**config.mk**
```make
export PLATFORM = ihp-sg13g2
export DESIGN_NAME = fir_coeff_seq
export DESIGN_NICKNAME = d
export VERILOG_FILES = /design/src/rtl/fir_coeff_seq.sv
export SDC_FILE = /design/constraint.sdc
export NUM_CORES = 1
export LEC_CHECK = 0
export BUFFER_PORTS_ARGS = -buffer_cell sg13g2_buf_2
export CAP_MARGIN = 20
export CELL_PAD_IN_SITES_DETAIL_PLACEMENT = 1
export CELL_PAD_IN_SITES_GLOBAL_PLACEMENT = 2
export CORE_MARGIN = 20
export CORE_UTILIZATION = 30
export CTS_CLUSTER_SIZE = 6
export DETAILED_ROUTE_END_ITERATION = 10
export GPL_ROUTABILITY_DRIVEN = 0
export PLACE_DENSITY_LB_ADDON = 0.1
export SYNTH_ARGS = -nofsm -noshare
export SYNTH_HDL_FRONTEND = slang
export SYNTH_SLANG_ARGS = --single-unit
```
**constraint.sdc**
```tcl
create_clock -name user_clk -period 1.4 [get_ports user_clk]
set_input_delay 0.42 -clock user_clk [delete_from_list [all_inputs] [get_ports user_clk]]
set_output_delay 0.42 -clock user_clk [all_outputs]
set_load 0.03 [all_outputs]
```
**src/rtl/fir_coeff_seq.sv**
```systemverilog
// Coefficient-bank sequencer: decodes toggle-handshaked software commands into
// coefficient RAM writes and frame-aligned bank swaps. FIR_COEFF_CHKSUM_EN adds a write checksum.
module fir_coeff_seq #(
  parameter int N_TAPS = 256,
  parameter int ADDR_W = 8,
  parameter int COEF_W = 18
) (
  input  logic              user_clk,
  input  logic              user_rst,
  input  logic [31:0]       cmd_word,
  input  logic              frame_sync,
  output logic [ADDR_W:0]   coef_addr,
  output logic [COEF_W-1:0] coef_data,
  output logic              coef_we,
  output logic              bank_sel,
  output logic              swap_pulse,
  output logic              busy,
  output logic [7:0]        err_cnt,
  output logic [31:0]       status_word
);

  typedef enum logic [1:0] {
    ST_IDLE        = 2'b00,
    ST_WRITE       = 2'b01,
    ST_CLEAR       = 2'b10,
    ST_COMMIT_WAIT = 2'b11
  } state_e;

  typedef enum logic [1:0] {
    OP_NOP    = 2'b00,
    OP_WRITE  = 2'b01,
    OP_COMMIT = 2'b10,
    OP_CLEAR  = 2'b11
  } opcode_e;

  localparam logic [11:0]       TAP_LIMIT = 12'(N_TAPS);
  localparam logic [ADDR_W-1:0] TAP_LAST  = ADDR_W'(N_TAPS - 1);

  state_e              state_q, state_d;
  logic                toggle_q;
  logic                first_q;
  logic [ADDR_W-1:0]   addr_q, addr_d;
  logic [COEF_W-1:0]   data_q, data_d;
  logic [ADDR_W-1:0]   tap_q, tap_d;
  logic                bank_sel_q, bank_sel_d;
  logic                swap_q, swap_d;
  logic [7:0]          err_q, err_d;

  logic                cmd_issue;
  opcode_e             cmd_op;
  logic [10:0]         cmd_tap;
  logic [COEF_W-1:0]   cmd_coef;
  logic                addr_ok;
  logic                cmd_reject;
  logic                clear_start;

  // A command is a flip of bit 31; the cycle right after reset never issues.
  assign cmd_issue = (cmd_word[31] != toggle_q) && !first_q;
  assign cmd_op    = opcode_e'(cmd_word[30:29]);
  assign cmd_tap   = cmd_word[28:18];
  assign cmd_coef  = COEF_W'($signed(cmd_word[17:0]));
  assign addr_ok   = {1'b0, cmd_tap} < TAP_LIMIT;

  // NOTE: sequential state uses non-blocking assignments so every register
  // samples the pre-edge values regardless of process ordering.
  always_ff @(posedge user_clk) begin
    toggle_q <= cmd_word[31];
    first_q  <= user_rst;
  end

  always_ff @(posedge user_clk) begin
    if (user_rst) begin
      state_q <= ST_IDLE;
    end else begin
      state_q <= state_d;
    end
  end

  // NOTE: every combinational output gets a default first, so no path leaves
  // it unassigned and no latch is inferred.
  always_comb begin
    state_d = state_q;
    unique case (state_q)
      ST_IDLE: begin
        if (cmd_issue) begin
          case (cmd_op)
            OP_WRITE:  if (addr_ok) state_d = ST_WRITE;
            OP_CLEAR:  state_d = ST_CLEAR;
            OP_COMMIT: state_d = ST_COMMIT_WAIT;
            default:   state_d = ST_IDLE;
          endcase
        end
      end
      ST_WRITE:       state_d = ST_IDLE;
      ST_CLEAR:       if (tap_q == TAP_LAST) state_d = ST_IDLE;
      ST_COMMIT_WAIT: if (frame_sync) state_d = ST_IDLE;
    endcase
  end

  assign clear_start = (state_q == ST_IDLE) && (state_d == ST_CLEAR);

  // NOP is harmless anywhere; any other command outside IDLE, or an
  // out-of-range WRITE, counts as a rejection.
  assign cmd_reject = cmd_issue && (cmd_op != OP_NOP) &&
                      ((state_q != ST_IDLE) || ((cmd_op == OP_WRITE) && !addr_ok));

  always_comb begin
    addr_d     = addr_q;
    data_d     = data_q;
    tap_d      = tap_q;
    swap_d     = (state_q == ST_COMMIT_WAIT) && frame_sync;
    bank_sel_d = bank_sel_q ^ swap_d;
    err_d      = err_q;
    if ((state_q == ST_IDLE) && (state_d == ST_WRITE)) begin
      addr_d = cmd_tap[ADDR_W-1:0];
      data_d = cmd_coef;
    end
    if (clear_start) begin
      tap_d = '0;
    end else if ((state_q == ST_CLEAR) && (tap_q != TAP_LAST)) begin
      tap_d = tap_q + ADDR_W'(1);
    end
    if (cmd_reject && (err_q != 8'hFF)) begin
      err_d = err_q + 8'd1;
    end
  end

  always_ff @(posedge user_clk) begin
    if (user_rst) begin
      addr_q     <= '0;
      data_q     <= '0;
      tap_q      <= '0;
      bank_sel_q <= 1'b0;
      swap_q     <= 1'b0;
      err_q      <= 8'd0;
    end else begin
      addr_q     <= addr_d;
      data_q     <= data_d;
      tap_q      <= tap_d;
      bank_sel_q <= bank_sel_d;
      swap_q     <= swap_d;
      err_q      <= err_d;
    end
  end

`ifdef FIR_COEFF_CHKSUM_EN
  logic [15:0] chk_q, chk_d;

  always_comb begin
    chk_d = chk_q;
    if (clear_start) begin
      chk_d = 16'd0;
    end else if (coef_we) begin
      chk_d = chk_q + 16'(coef_data);
    end
  end

  always_ff @(posedge user_clk) begin
    if (user_rst) begin
      chk_q <= 16'd0;
    end else begin
      chk_q <= chk_d;
    end
  end
`endif

  // Writes always target the shadow bank; outputs are masked to zero when idle.
  always_comb begin
    busy       = (state_q != ST_IDLE);
    coef_we    = 1'b0;
    coef_addr  = '0;
    coef_data  = '0;
    bank_sel   = bank_sel_q;
    swap_pulse = swap_q;
    err_cnt    = err_q;
    unique case (state_q)
      ST_WRITE: begin
        coef_we   = 1'b1;
        coef_addr = {~bank_sel_q, addr_q};
        coef_data = data_q;
      end
      ST_CLEAR: begin
        coef_we   = 1'b1;
        coef_addr = {~bank_sel_q, tap_q};
      end
      default: ;
    endcase
`ifdef FIR_COEFF_CHKSUM_EN
    status_word = {busy, state_q, bank_sel_q, chk_q, 4'b0000, err_q};
`else
    status_word = {busy, state_q, bank_sel_q, 20'd0, err_q};
`endif
  end

endmodule

```
==> reports/results.md <==
| Item | Value |
|---|---|
| Length of the first detailed-routing pass in iterations | 3 |
| Final setup violating endpoints | 5 |
| Setup crit end kind | output pin |
| Maximum number of pins on one net before global-route repair | 9 |
| Min-Delay Path Class | input port to flip-flop |
| Routed Antenna Nets | 0 |
| Sum of routed wire length over all layers | 11400 µm |
| Final cell count without fillers | 460 |
| DPL Wire Length | 9020 µm |
| Setup skew after layout | 0.00300 ns |
| Global-route wire length before repair | 17900 µm |
| Number of antenna violations at the first check in global routing | 0 |
| CTS H-tree depth | 3 |
| Leakage Power | 0.534 µW |
| Share of layout cells above drive strength 1 | 36.1% |
| Overall power after layout | 2700 µW |
| Outcome | complete, but fails checks |
| Placed cell count | 440 |
| Leading cell types in the layout, fill and taps excluded | sg13g2_buf_2 (65), sg13g2_tiehi (48), sg13g2_dfrbpq_1 (46), sg13g2_nand2_1 (37), sg13g2_buf_8 (32) |
| Synthesis Warnings | 1 |
| Critical path data required time | 0.98 ns |
| Startpoint-to-endpoint class of the critical path | flip-flop to output pin |
| Clock latency of the later-clocked register in the worst-skew pair | 0.23 ns |
| Via total after detailed routing | 2187 |
| GRT Metal2 Usage | 14.4% |
| Setup repair after global routing missed its margin | yes |
| Startpoint of the lowest-slack register-to-register path | state_q[0] |
| Number of remaining DRC errors | 0 |
| Measured slew at the worst slew-check pin | 0.353 ns |
| Final Cell Area | 0.00666 mm² |
| Die Y-Extent | 166 µm |
| Distinct cell type count of the synthesized netlist | 36 |
| Core box area | 0.0152 mm² |
| Metal3 track demand over resource | 9.23% |
| Register bit count reported by yosys | 48 |
| Most common cell after layout, fill and taps aside | sg13g2_buf_2 |
| Portion of the post-synthesis area used by sequential elements | 49.1% |
| Number of hold-slack violations in the final timing report | 0 |
| Max-slew violation count | 0 |
| Internal reg-to-reg setup slack | 0.19 ns |
| Hold-fix buffers, CTS | 0 |
| Via/cell ratio | 4.75 |
| # Max-Cap Violations | 0 |
| Number of buffers inserted by port buffering | 85 |
| Number of buffers on the longest clock path | 2 |
| Master cell of the clock root buffer | sg13g2_buf_4 |
| PnR worst setup slack | -0.0126 ns |
| Summed instance area of the synthesized netlist | 0.00479 mm² |
| Die Width | 166 µm |
| Sort of element at the start of the critical path | flip-flop |
| Num CTS Buffers | 9 |
| Site Rows | 32 |
| # clock sinks | 48 |
| Worst Path Max Fanout | 5 |
| Number of well-tap cells placed | 0 |
| Die area | 0.0277 mm² |
| Critical path destination | coef_addr[8] |
| Synthesis-to-layout area growth | 39.0% |
| Placement-stage worst setup slack | -0.0253 ns |
| Worst hold margin | 0.281 ns |
| Global route hottest layer | Metal2 |
| IR drop worst, VDD | 9.24 mV |
| Reg clk slew, reported paths | 0.05 ns |
| Start point of the critical path | state_q[0] |
| Violations in the final reports | negative setup slack |
| Avg Cell Area, Syn | 15.9 µm² |
| Antenna fix cells | 0 |
| Shortest clock period the worst path allows after layout | 1.41 ns |
| Number of max-fanout violations in the final report | 0 |
| TritonCTS clock tree | built |
| Relative slew margins | 85.9% |
| Arrival time at the worst endpoint | 0.99 ns |
| I/O pin cnt | 106 |
| Total cell area at the placement stage | 0.00595 mm² |
| Ratio of final minimum period to clock period | 101% |
| Total track usage | 5.75% |
| Maximum clock frequency | 708 MHz |
| Initial detailed-routing violation count | 71 |
| Number of global-route vias before repair | 2543 |
| Endpoint of the worst-slack reg-to-reg timing path | data_q[16] |
| Grt Metal4 use | 0% |
| Cell count of the worst reg-to-reg path | 8 |
| Total power divided by cell area | 405 mW/mm² |
| Post-Synthesis Cells | 301 |
| Leftover overflow at the end of global routing | 0 |
| Final nets | 490 |
| Routed length per instance | 24.8 µm |
| Initial standard-cell utilization of the core | 31.5% |
[Yosys cell counts, drive strengths merged]
| cell type | instances | area [µm²] |
|---|---|---|
| nand2 | 57 | 486 |
| and2 | 23 | 209 |
| nand2b | 3 | 27.2 |
| dfrbpq | 48 | 2350 |
| nand3b | 2 | 25.4 |
| a21oi | 33 | 408 |
| mux2 | 1 | 18.1 |
| or2 | 1 | 10.9 |
| nand4 | 5 | 54.4 |
| nor2b | 5 | 45.4 |
| xnor2 | 3 | 43.5 |
| nand3 | 5 | 45.4 |
| and3 | 1 | 12.7 |
| inv | 13 | 72.6 |
| a221oi | 1 | 14.5 |
| buf | 44 | 396 |
| a21o | 2 | 25.4 |
| xor2 | 5 | 72.6 |
| tielo | 1 | 7.26 |
| and4 | 2 | 29.0 |
| o21ai | 3 | 27.2 |
| tiehi | 1 | 7.26 |
| nor3 | 9 | 96.2 |
| a22oi | 8 | 86.8 |
| nor4 | 2 | 21.8 |
| or3 | 3 | 39.9 |
| nor2 | 20 | 152 |
[metrics by stage]
stage / setup TNS [ns] / util (%)
global route: -1.53 / 43.8
finish: -0.0264 / 43.8
detailed placement: -0.0366 / 39.1
global placement: 0 / 39.1
floorplan: 0 / -
CTS: -0.499 / 43.4
[flip-flops by register name (all words and copies together), names as in the netlist]
register,count
swap_pulse,1
toggle_q,1
err_cnt,8
state_q,2
tap_q,8
first_q,1
data_q,18
addr_q,8
bank_sel,1
[timing repair]
action	4_1_cts	5_1_grt
setup buffers	4	0
pin swaps	8	1
setup endpoints to repair	28	26
resized for setup	59	11
[cell families after synthesis]
logic type,after synthesis,synth area share [%]
AOI/OAI and AO/OA,47,11.7
xor gates and xnor gates,8,2.43
buffers and inverters,57,9.78
DFF,48,49.1
muxes,1,0.379
other,2,0.303
and+or+nand+nor,138,26.2
[worst min path at each step]
stage,depth (start not counted),to,slack (ns),from
after floorplan,2,data_q[10],0.28,data_q[10]
after CTS,1,toggle_q,0.27,cmd_word[31]
after global routing,1,toggle_q,0.25,cmd_word[31]
after global placement,2,data_q[7],0.29,data_q[7]
after detailed placement,2,data_q[10],0.29,data_q[10]
final,1,toggle_q,0.28,cmd_word[31]
[critical path, cell delays in order, from the launching register on]
cell and delay (ns):
sg13g2_dfrbpq_2 0.20, sg13g2_nor2b_2 0.15, sg13g2_buf_8 0.12, sg13g2_nand2b_2 0.09, sg13g2_nor2b_2 0.11, sg13g2_buf_8 0.09
[layout make-up]
type	instances	area, µm²
inverter	13	76.2
timing repair buffer	121	1580
sequential	48	2360
clock buffer	16	181
fill	1103	8560
tie	68	494
multi-input combinational	194	1970
[power breakdown]
group          internal (µW)  switching [µW]  total (µW)
Combinational           75.8             133         209
Sequential              1860            8.02        1870
Clock                    293             325         618
[layer usage]
metal | routed length [µm] | vias up
Metal4 | 21 | 0
Metal1 | - | 1240
Metal2 | 6220 | 943
Metal3 | 5150 | 4
Metal5 | 0 | -
Note: power is estimated with default switching activity, not from simulation.
